File: src/rtl/rv_pkg.sv
// Shared RV64 control-flow types and constants for the execute-stage branch path.
package rv_pkg;

  localparam int XLEN       = 64;
  localparam int AW         = 32;
  localparam int SHADOW_DEF = 2;

  typedef enum logic [1:0] {
    NONE   = 2'd0,
    BRANCH = 2'd1,
    JAL    = 2'd2,
    JALR   = 2'd3
  } br_type_t;

  typedef enum logic {
    S_IDLE   = 1'b0,
    S_SHADOW = 1'b1
  } br_state_t;

  localparam logic [2:0] F3_BEQ  = 3'b000;
  localparam logic [2:0] F3_BNE  = 3'b001;
  localparam logic [2:0] F3_BLT  = 3'b100;
  localparam logic [2:0] F3_BGE  = 3'b101;
  localparam logic [2:0] F3_BLTU = 3'b110;
  localparam logic [2:0] F3_BGEU = 3'b111;

endpackage

File: src/rtl/br_cmp.sv
// Conditional-branch direction evaluator; reserved encodings 010/011 resolve not-taken.
module br_cmp
  import rv_pkg::*;
#(
  parameter int XLEN = rv_pkg::XLEN
) (
  input  logic [2:0]      funct3,
  input  logic [XLEN-1:0] rs1_data,
  input  logic [XLEN-1:0] rs2_data,
  output logic            taken
);

  always_comb begin
    taken = 1'b0;
    case (funct3)
      F3_BEQ:  taken = (rs1_data == rs2_data);
      F3_BNE:  taken = (rs1_data != rs2_data);
      F3_BLT:  taken = ($signed(rs1_data) <  $signed(rs2_data));
      F3_BGE:  taken = ($signed(rs1_data) >= $signed(rs2_data));
      F3_BLTU: taken = (rs1_data <  rs2_data);
      F3_BGEU: taken = (rs1_data >= rs2_data);
      default: taken = 1'b0;
    endcase
  end

endmodule

File: src/rtl/branch_resolve.sv
// Execute-stage branch resolution: redirect, predictor update, link writeback, squash window.
//   state    | meaning
//   S_IDLE   | accepting control-flow instructions
//   S_SHADOW | redirect in flight; squash high, inputs ignored while counter runs down
module branch_resolve
  import rv_pkg::*;
#(
  parameter int XLEN   = rv_pkg::XLEN,
  parameter int AW     = rv_pkg::AW,
  parameter int SHADOW = rv_pkg::SHADOW_DEF
) (
  input  logic            clk,
  input  logic            rst,
  input  logic            in_valid,
  input  logic [1:0]      br_type,
  input  logic [2:0]      funct3,
  input  logic [AW-1:0]   pc,
  input  logic [XLEN-1:0] imm,
  input  logic [XLEN-1:0] rs1_data,
  input  logic [XLEN-1:0] rs2_data,
  input  logic            pred_taken,
  input  logic [AW-1:0]   pred_target,
  output logic            mispred,
  output logic [AW-1:0]   r_addr,
  output logic            squash,
  output logic            upd_valid,
  output logic [AW-1:0]   upd_pc,
  output logic            upd_taken,
  output logic [AW-1:0]   upd_target,
  output logic            link_valid,
  output logic [XLEN-1:0] link_data,
  output logic            exc_misalign
);

  localparam logic [2:0] SHADOW_CNT = 3'(SHADOW);

  br_type_t        bt;
  br_state_t       state_q, state_d;
  logic [2:0]      cnt_q, cnt_d;
  logic            cmp_taken, taken, is_jump, misalign, mis, accept;
  logic [XLEN-1:0] jalr_sum;
  logic [AW-1:0]   target, seq_pc, redirect;
  logic [XLEN-AW-1:0] unused_jalr_hi;

  logic            mispred_q, upd_valid_q, upd_taken_q, link_valid_q, exc_q;
  logic [AW-1:0]   r_addr_q, upd_pc_q, upd_target_q;
  logic [XLEN-1:0] link_data_q;

  assign bt = br_type_t'(br_type);

  br_cmp #(.XLEN(XLEN)) u_cmp (
    .funct3   (funct3),
    .rs1_data (rs1_data),
    .rs2_data (rs2_data),
    .taken    (cmp_taken)
  );

  always_comb begin
    jalr_sum = rs1_data + imm;
    seq_pc   = pc + AW'(4);
    is_jump  = (bt == JAL) || (bt == JALR);
    target   = (bt == JALR) ? {jalr_sum[AW-1:1], 1'b0} : (pc + imm[AW-1:0]);
    taken    = (bt == BRANCH) ? cmp_taken : is_jump;
    misalign = taken && target[1];
    mis      = (taken != pred_taken) || (taken && (target != pred_target));
    redirect = taken ? target : seq_pc;
  end

  assign unused_jalr_hi = jalr_sum[XLEN-1:AW];
  assign accept = in_valid && (bt != NONE) && (state_q == S_IDLE);

  always_ff @(posedge clk or negedge rst) begin
    if (!rst) begin
      state_q <= S_IDLE;
      cnt_q   <= 3'd0;
    end else begin
      state_q <= state_d;
      cnt_q   <= cnt_d;
    end
  end

  always_comb begin
    state_d = state_q;
    cnt_d   = cnt_q;
    case (state_q)
      S_IDLE: begin
        if (accept && (mis || misalign)) begin
          state_d = S_SHADOW;
          cnt_d   = SHADOW_CNT;
        end
      end
      S_SHADOW: begin
        if (cnt_q == 3'd1) begin
          state_d = S_IDLE;
          cnt_d   = 3'd0;
        end else begin
          cnt_d = cnt_q - 3'd1;
        end
      end
      default: begin
        state_d = S_IDLE;
        cnt_d   = 3'd0;
      end
    endcase
  end

  always_comb begin
    squash = (state_q == S_SHADOW);
  end

  // Pulses clear every cycle; payload registers only load on an accepted instruction.
  always_ff @(posedge clk or negedge rst) begin
    if (!rst) begin
      mispred_q    <= 1'b0;
      exc_q        <= 1'b0;
      upd_valid_q  <= 1'b0;
      link_valid_q <= 1'b0;
      upd_taken_q  <= 1'b0;
      r_addr_q     <= '0;
      upd_pc_q     <= '0;
      upd_target_q <= '0;
      link_data_q  <= '0;
    end else begin
      mispred_q    <= accept && mis && !misalign;
      exc_q        <= accept && misalign;
      upd_valid_q  <= accept && !misalign;
      link_valid_q <= accept && !misalign && is_jump;
      if (accept) begin
        r_addr_q     <= redirect;
        upd_pc_q     <= pc;
        upd_taken_q  <= taken;
        upd_target_q <= target;
        link_data_q  <= {{(XLEN-AW){1'b0}}, seq_pc};
      end
    end
  end

  assign mispred      = mispred_q;
  assign exc_misalign = exc_q;
  assign upd_valid    = upd_valid_q;
  assign link_valid   = link_valid_q;
  assign upd_taken    = upd_taken_q;
  assign r_addr       = r_addr_q;
  assign upd_pc       = upd_pc_q;
  assign upd_target   = upd_target_q;
  assign link_data    = link_data_q;

endmodule
File: config.mk
export PLATFORM = asap7
export DESIGN_NAME = branch_resolve
export DESIGN_NICKNAME = d
export VERILOG_FILES = /design/src/rtl/rv_pkg.sv /design/src/rtl/br_cmp.sv /design/src/rtl/branch_resolve.sv
export SDC_FILE = /design/constraint.sdc
export NUM_CORES = 1
export LEC_CHECK = 0
export BUFFER_PORTS_ARGS = -buffer_cell BUFx4_ASAP7_75t_R
export CORE_ASPECT_RATIO = 0.75
export CORE_MARGIN = 1
export CORE_UTILIZATION = 60
export CORNER = TC
export CTS_BUF_LIST = BUFx8_ASAP7_75t_R
export DETAILED_ROUTE_END_ITERATION = 6
export PLACE_DENSITY_LB_ADDON = 0.3
export REMOVE_ABC_BUFFERS = 1
export SLEW_MARGIN = 20
export SYNTH_ARGS = -nofsm -noshare
export SYNTH_HDL_FRONTEND = slang
export SYNTH_HIERARCHICAL = 1
export SYNTH_MINIMUM_KEEP_SIZE = 0
export SYNTH_SLANG_ARGS = --single-unit
File: constraint.sdc
# times in ps, capacitances in fF
create_clock -name clk -period 2000 [get_ports clk]
set_input_delay 500 -clock clk [delete_from_list [all_inputs] [get_ports clk]]
set_output_delay 500 -clock clk [all_outputs]
set_load 3 [all_outputs]
==> impl_metrics.tcl, run 1 <==
set metrics [dict create \
    avgSynthCellArea_um2 0.121 \
    ctsRootBufferMaster "BUFx8" \
    grt_pass1_wl_um 9730 \
    die_area_um2 488 \
    ir_drop_uv 713 \
    drive_above_1_share_pct 48.3 \
    startpoint_type "input pin" \
    hp-start "r_addr[30]" \
    hold_buffers 0 \
    cts_max_level 4 \
    via_count 20500 \
    clk_pin_slew_worst_paths_ps 15 \
    wl_per_cell_um 2.50 \
    grt_pass1_vias 18500 \
    period_minus_slack_ps 1157 \
    yosysSeqAreaShare_pct 21.2 \
    worstPathRequired_ps 2047 \
    fillers 2184 \
    path_max_fanout 16 \
    gp_congestion 0.644 \
    die_w_um 25.2 \
    area_delta_synth_final_pct 18.1 \
    hold_path_class "reg -> reg" \
    cts_inserted_buffers 17 \
    rows 64 \
    insertion_delay_ps 67 \
    dpl.hpwl_um 5230 \
    cts_buffer_depth 2 \
    die_h_um 19.4 \
    hold_viol_final 0 \
    clock_sinks 135 \
    crit_arrival_ps 1204 \
    syn_inst 2003 \
    n_antenna_cell 0 \
    start_util_pct 60.5 \
    fmax_ghz 0.864 \
    period_share_pct 57.8 \
    setup_violations 0 \
    ys.flop_type "DFFASRHQNx1" \
    routed_wl_um 6420 \
    tns_ps 0 \
    core_area_um2 399 \
    portBuffers 366 \
    yosys.area.top_type "DFFASRHQNx1" \
    ant_nets 0 \
    drt_iter0_markers 446 \
    whs_ps 57.2 \
    reg2reg_from "squash" \
    firstDrtPassIters 6 \
    drc 0 \
    maxSlewViolCount 0 \
    cts_tree "done" \
    yosysWarnings 33 \
    rsz0062_at_grt "false" \
    ys_ff_latch 135 \
    p_leak_uw 0.221 \
    synthTopCellsByArea "DFFASRHQNx1 (21%), XNOR2x2 (8.3%), AND2x2 (8.1%)" \
    cts.repair.resized 0 \
    cap_violations 0 \
    grt_max_degree 78 \
    synth_area_um2 242 \
    outcome "completed" \
    ys_types 53 \
    grt_remaining_overflow 0 \
    worst_setup_path_end_kind "register" \
    cts_setup_buffers 0 \
    path_class "in -> reg" \
    viasPerCell 7.98 \
    relSlewSlack_pct 28.4 \
    synthArstFlopShare_pct 100 \
    clock_skew_ps 5.25 \
    tightest_slew_ps 229 \
    startpoint "rs1_data[27]" \
    fin_nets 2701 \
    yosysTopAreaCellShare_pct 21.2 \
    grt_usage_pct 15.5 \
    io_pins 431 \
    power_density_nw_per_um2 1910 \
]
==> path summary, 6_finish.rpt <==
path,end,slack [ps],cells past startpoint
worst max register to register,r_addr[14],1602,5
worst min-delay path,r_addr[30],57,1
worst max-delay path,cnt_q[2],843,18
max in group asynchronous,upd_pc[1],1346,2
worst min register to register,r_addr[30],57,1
min in group asynchronous,link_data[26],464,1
==> flip-flops by register name, indices dropped and copies added, names as in the netlist <==
name	count
link_valid	1
link_data	30
r_addr	32
upd_target	32
exc_misalign	1
squash	1
cnt_q	3
upd_pc	32
mispred	1
upd_taken	1
upd_valid	1
==> where the power goes <==
part,internal [uW],total (uW),switching [uW]
Combinational,169,329,160
Sequential,133,148,14.3
Clock,36.1,69.1,33.0
==> cells in the final DEF, fill, tap and decap left out, types with 64 or more instances in the layout <==
master         n
BUFx4        366
INVx1        252
AND2x2       224
AO21x1       198
DFFASRHQNx1  135
TIEHIx1      135
XNOR2x2      125
OA21x2        94
NAND2x1       92
OA211x2       88
AND3x1        85
XOR2x2        76
MAJx2         64
==> through the flow <==
step,cell area (um2),cells,utilization (%),setup slack (ps),total power [uW]
after floorplan,239,2039,-,918,366
after global routing,286,2574,71.5,834,563
after global placement,281,2542,70.3,788,472
final,286,2574,71.5,843,546
after detailed placement,281,2542,70.3,782,476
after CTS,285,2573,71.4,851,546
==> critical path: stages <==
cell	delay, ps
BUFx4	30
XNOR2x2	33
OA211x2	31
AND4x1	35
AND4x1	37
AND3x2	36
OA31x2	30
OR3x1	22
OA21x2	25
OR3x1	19
AO21x1	100
AND5x1	66
OA211x2	28
AND5x1	45
AND5x1	50
AND4x1	39
AO31x2	33
AO32x2	33
==> per-layer routing <==
metal / vias up / share of wire (%) / routed length [um] / global-route usage, %
M1: 7599 / - / - / -
M5: 2 / 6.0 / 384 / 6.12
M7: - / 0 / 0 / 0
M4: 337 / 13 / 858 / 4.97
M3: 1707 / 46 / 2970 / 29.6
M2: 10900 / 34 / 2210 / 35.4
M6: 0 / 0 / 0 / 0
==> area by class of cell <==
cell class	instances	area (um2)	area share [%]
multi-input cells	1485	169	59.3
flip-flops and latches	135	51.2	17.9
well taps	128	3.73	1.31
clock inverters	11	0.904	0.317
repair buffers	376	38.5	13.5
tie cells	167	7.30	2.56
clock buffers	20	3.50	1.23
inverters	252	11.0	3.86
==> synth_stat cells, types with 32 or more instances <==
| master | n |
|---|---|
| MAJx2 | 64 |
| AND2x2 | 224 |
| BUFx2 | 112 |
| AO221x1 | 32 |
| XOR2x2 | 76 |
| AND3x1 | 85 |
| NOR2x1 | 32 |
| DFFASRHQNx1 | 135 |
| NAND2x1 | 92 |
| OA21x2 | 94 |
| XNOR2x2 | 125 |
| AO21x1 | 198 |
| OA211x2 | 88 |
| INVx1 | 252 |
| AND4x1 | 61 |
| OR3x1 | 39 |
| OR2x2 | 39 |
==> cells by family after synthesis <==
| logic type | after synthesis | share of synthesized area, % |
|---|---|---|
| and+or+nand+nor | 638 | 24.9 |
| AOI/OAI and AO/OA | 574 | 27.8 |
| buffers and inverters | 381 | 8.68 |
| xor gates and xnor gates | 207 | 13.8 |
| DFF | 135 | 21.2 |
| adders and majority gates | 66 | 3.64 |
| other | 2 | 0.0362 |
(Power assumes the default switching activity.)
==> run 2, diff against run 1 <==
ABC_AREA = 1   (was unset)
CORE_UTILIZATION = 59   (was 60)
clock period = 1200 ps   (was 2000 ps; I/O delays follow)
==> run 2 against run 1 <==
Against the previous run: core utilization is 2.6 points lower; total power up 81%; critical path depth increased by 1; via count increased by 10%; critical path type unchanged.
==> impl_metrics.tcl, run 2 <==
set metrics [dict create \
    io_pins 431 \
    ys_types 45 \
    synth_commonest_cells "INVx1 (499), NOR2x1 (402), NAND2x1 (326)" \
    clk_pin_slew_worst_paths_ps 16 \
    portBuffers 366 \
    placed_cell_area_um2 334 \
    synth_compound_area_share_pct 26.6 \
    tightest_slew_ps 251 \
    grt_max_degree 117 \
    use_m4_pct 4.75 \
    outcome "completed" \
    layout_common_cells "INVx1 (498), NOR2x1 (402), BUFx4 (366), NAND2x1 (326), AOI21x1 (279)" \
    cap_violations 0 \
    yosysTopAreaCellShare_pct 17.5 \
    grt_usage_pct 14.0 \
    die_h_um 21.3 \
    fmax_ghz 1.21 \
    crit_buf_inv 4 \
    ys_ff_latch 135 \
    gp_congestion 0.623 \
    whs_ps 58.5 \
    die_w_um 27.7 \
    worst_setup_path_end_kind "register" \
    fin_cells 3329 \
    rows 71 \
    grt_pass1_wl_um 10700 \
    hold_buffers 0 \
    yosysWarnings 33 \
    cts_max_level 4 \
    fillers 2751 \
    via_count 22600 \
    dr_wl_m3_um 3150 \
    grt_remaining_overflow 0 \
    crit_chain "BUFx4, NAND2x1, BUFx6f, INVx2, BUFx3, AOI21x1, NAND2x1, AOI21x1, NOR2x1, NAND2x1, NOR2x1, NAND2x1, NOR2x1, NAND2x1, NOR2x1, NAND3x1, OAI21x1, NAND3x1, AOI21x1" \
    m4_length_um 921 \
    period_minus_slack_ps 828 \
    place_worst_setup_slack_ps 317 \
    drc 0 \
    cp_top_family "buffers and inverters" \
    synthArstFlopShare_pct 100 \
    synth_comb_area_leader "simple AND/OR/NAND/NOR gates" \
    ant_nets 0 \
    maxSlewViolCount 0 \
    busiest_layer "M2" \
    cts_buffer_depth 2 \
    synthTopCellsByArea "DFFASRHQNx1 (17%), NOR2x1 (12%), AOI21x1 (11%)" \
    insertion_delay_ps 74 \
    area_delta_synth_final_pct 15.9 \
    startpoint_type "input pin" \
    relSlewSlack_pct 21.5 \
    final_area_um2 339 \
    rsz0062_at_grt "false" \
    ys.flop_type "DFFASRHQNx1" \
    m2_usage_pct 30.8 \
    synth_xor_area_share_pct 10.4 \
    hold_viol_final 0 \
    synthAdderAreaFrac_pct 0.364 \
    slowest_stage "INVx2" \
    worstPathRequired_ps 1264 \
    ir_drop_uv 1680 \
    grt_pass1_vias 21900 \
    yosys.area.top_type "DFFASRHQNx1" \
    core_area_um2 492 \
    hold_path_class "reg -> reg" \
    synth_area_um2 293 \
    cts_setup_buffers 0 \
    drt_iter0_markers 362 \
    syn_inst 2688 \
    wl_per_cell_um 2.04 \
    clock_skew_ps 12.2 \
    cts_inserted_buffers 17 \
    avgSynthCellArea_um2 0.109 \
    cts_tree "done" \
    clock_sinks 135 \
    wl_m2_um 2240 \
    drive_above_1_share_pct 26.6 \
    n_antenna_cell 0 \
    p_leak_uw 0.239 \
    yosysMostFrequentCell "INVx1" \
    fin_nets 3406 \
    synth-simple-area-share_pct 33.8 \
    cp_slowest_stage_delay_ps 119 \
    grt_util_m3_pct 27.2 \
    firstDrtPassIters 4 \
    start_util_pct 59.5 \
    path_class "in -> reg" \
    final_common_cell "INVx1" \
    crit_arrival_ps 892 \
    setup_violations 0 \
    die_area_um2 590 \
    yosysSeqAreaShare_pct 17.5 \
    ctsRootBufferMaster "BUFx8" \
    dpl.hpwl_um 6020 \
    cts.repair.resized 0 \
    worst_path_most_repeated_cell "NAND2x1" \
    period_share_pct 69.0 \
    routed_wl_um 6800 \
    power_density_nw_per_um2 2920 \
    viasPerCell 6.80 \
    worst_slack_ps 372 \
    dpl.cell_count 3296 \
    path_max_fanout 58 \
]
-- run 2: cell count changes after synthesis, moves of 57 or more --
cell	delta
NOR2x1	+370
OAI21x1	+202
AND3x1	-57
OA211x2	-87
AOI21x1	+252
MAJx2	-59
NAND2x1	+234
OA21x2	-78
XNOR2x2	-64
AND2x2	-122
AO21x1	-64
INVx1	+247
-- run 2: power by group --
| part | internal [uW] | switching (uW) |
|---|---|---|
| combinational | 277 | 336 |
| sequential | 220 | 41.5 |
| clock | 60.1 | 54.7 |
-- run 2: path summary, 6_finish.rpt --
check / from / endpoint / slack [ps] / cells after the start
worst max register to register: squash / r_addr[15] / 673 / 7
worst min-delay path: link_data[2] / link_data[2] / 58 / 1
max in group asynchronous: rst / r_addr[4] / 771 / 2
worst min register to register: link_data[2] / link_data[2] / 58 / 1
min in group asynchronous: rst / upd_pc[19] / 257 / 1
worst max-delay path: br_type[1] / cnt_q[0] / 372 / 19
-- run 2: cell families (layout without fill, tap and decap cells) --
group	after synthesis	in the layout
buf+inv	640	938
xor+xnor	188	188
compound gates	693	693
simple gates	1023	1023
flops	135	135
other cells	2	167
fa+ha+maj	7	7
-- run 2: layout make-up --
class	count	area (um2)	share of cell area, %
Inverter	533	23.9	7.06
Tie cell	167	7.30	2.15
Timing Repair Buffer	374	38.9	11.5
Multi-Input combinational cell	1911	208	61.4
Clock inverter	11	0.919	0.271
Tap cell	178	5.19	1.53
Sequential cell	135	51.2	15.1
Clock buffer	20	3.50	1.03
-- run 2: through the flow --
stage / TNS (ps) / utilization, % / power (uW)
global placement: 0 / 67.9 / 863
CTS: 0 / 68.8 / 987
detailed placement: 0 / 67.9 / 872
global route: 0 / 68.9 / 1020
finish: 0 / 68.9 / 989
floorplan: -719 / - / 689
-- run 2: worst register-to-register path, stage by stage (launching register included) --
cell and delay [ps]:
DFFASRHQNx1 82, OA211x2 57, INVx2 9, BUFx3 56, NOR2x1 141, INVx1 107, NOR2x1 29, AO221x1 35
-- run 2: routing by layer --
layer	vias up	share of wire, %
M1	9008	-
M2	11900	33
M3	1422	46
M4	345	14
M5	4	7.0
M6	0	0.088
M7	-	0
==> run 3, diff against run 2 <==
ABC_AREA = 0   (was 1)
CORE_UTILIZATION = 57   (was 59)
clock period = 796 ps   (was 1200 ps; I/O delays follow)
==> run 3 against run 2 <==
Against the previous run: global-route usage is 1.2 points higher; critical endpoint is now cnt_q[2]; critical path type unchanged; largest cell class unchanged; first-iteration DRC count grew 20%; combinational power increased by 36%.
==> impl_metrics.tcl, run 3 (synthesized netlist as in run 1, its figures left out) <==
set metrics [dict create \
    cts_tree "done" \
    period_share_pct 91.8 \
    grt_remaining_overflow 0 \
    cts_inserted_buffers 17 \
    r2r_slack_ps 413 \
    via_count 20800 \
    gp_congestion 0.628 \
    dpl.hpwl_um 5350 \
    utilization_pct 69.4 \
    grt_pass1_wl_um 9970 \
    startpoint_type "input pin" \
    hold_depth 1 \
    path_class "in -> reg" \
    crit_buf_inv 1 \
    grt_pass1_vias 19100 \
    drive_above_1_share_pct 48.9 \
    final_common_cell "BUFx4" \
    core_area_um2 416 \
    final_area_um2 289 \
    period_minus_slack_ps 731 \
    clk_pin_slew_worst_paths_ps 16 \
    setup_violations 0 \
    hold_viol_final 0 \
    cts.repair.resized 0 \
    cts_buffer_depth 2 \
    io_pins 431 \
    routed_wl_um 6570 \
    insertion_delay_ps 70 \
    cp_top_family "simple AND/OR/NAND/NOR gates" \
    rr_worst_depth 5 \
    relSlewSlack_pct 31.3 \
    worstPathRequired_ps 846 \
    crit_arrival_ps 781 \
    drc 0 \
    hold_buffers 0 \
    whs_ps 56.9 \
    worst_slack_ps 65.2 \
    hold-path-endpoint "r_addr[30]" \
    ant_nets 0 \
    power_density_nw_per_um2 4760 \
    area_delta_synth_final_pct 19.4 \
    maxSlewViolCount 0 \
    wl_per_cell_um 2.52 \
    path_max_fanout 3 \
    cts_setup_buffers 0 \
    clock_skew_ps 6.83 \
    viasPerCell 7.99 \
    startpoint "rs2_data[59]" \
    die_h_um 19.8 \
    grt_usage_pct 15.3 \
    fin_total_pwr_uw 1370 \
    hp-start "r_addr[30]" \
    ctsRootBufferMaster "BUFx8" \
    cts_max_level 4 \
    reg2reg_from "squash" \
    placed_cell_area_um2 284 \
    place_worst_setup_slack_ps -3.12 \
    fin_nets 2732 \
    crit_chain "BUFx4, XNOR2x2, AND4x1, AND4x1, AND3x1, AND3x2, OA31x2, OR3x1, OA21x2, OR3x1, AO21x1, AND5x1, OA211x2, AND5x1, AND5x1, AND4x1, AO31x2, AO32x2" \
    cp_slowest_stage_delay_ps 47 \
    worst_setup_path_end_kind "register" \
    start_util_pct 58.1 \
    slowest_stage "AND5x1" \
    die_area_um2 511 \
    tightest_slew_ps 220 \
    portBuffers 366 \
    ir_drop_uv 1840 \
    clock_sinks 135 \
    outcome "completed" \
    fmax_ghz 1.37 \
    n_antenna_cell 0 \
    grt_max_degree 71 \
    rsz0062_at_grt "false" \
    firstDrtPassIters 4 \
    cap_violations 0 \
    drt_iter0_markers 435 \
    p_leak_uw 0.225 \
    r2r_end "r_addr[9]" \
    die_w_um 25.8 \
    hold_path_class "reg -> reg" \
    rows 65 \
    layout_common_cells "BUFx4 (366), INVx1 (254), AND2x2 (224), AO21x1 (198)" \
]
==> run 3: cell count changes in the layout (fill, tap and decap cells not counted), sizes merged, moves of 60 or more <==
cell | before | now
NOR2 | 431 | 32
NAND2 | 370 | 92
OA211 | 1 | 88
AOI21 | 279 | 27
AND3 | 28 | 88
INV | 544 | 265
AO21 | 134 | 200
AND2 | 107 | 225
OA21 | 16 | 94
OAI21 | 226 | 24
==> run 3: layout make-up <==
cell class / count / area (um2)
multi-input cells: 1485 / 169
fillers: 2253 / 127
flip-flops and latches: 135 / 51.2
repair buffers: 407 / 41.5
inverters: 252 / 11.0
tie cells: 167 / 7.30
well taps: 130 / 3.79
clock buffers: 19 / 3.32
clock inverters: 13 / 0.991
==> run 3: metrics by stage <==
stage / TNS [ps] / instances
3_5_place_dp: -3.12 / 2575
2_1_floorplan: 0 / 2039
3_3_place_gp: -0.631 / 2575
4_1_cts: 0 / 2607
5_1_grt: 0 / 2608
6_report: 0 / 2608
==> run 3: power breakdown <==
part	leakage, uW	total, uW	internal, uW	switching, uW
Combinational	0.196	833	429	404
Clock	0.00561	171	86.8	83.8
Sequential	0.0236	370	335	35.1
Total	0.225	1370	851	523
==> run 3: how the worst max path moves through the flow <==
stage               slack [ps]  cells after the start  endpoint
finish                      65                     18  cnt_q[2]
global route                58                     18  cnt_q[2]
CTS                         68                     18  cnt_q[2]
detailed placement          -3                     18  cnt_q[2]
global placement          -0.6                     18  cnt_q[2]
floorplan                   15                     17  cnt_q[2]
==> run 3: layer usage <==
layer  track usage [%]  routed length, um  vias up
M1                   -                  -     7661
M2                34.5               2250    11200
M3                29.1               2980     1647
M4                4.38                844      362
M5                7.04                500        6
M6                   0                  0        0
M7                   0                  0        -
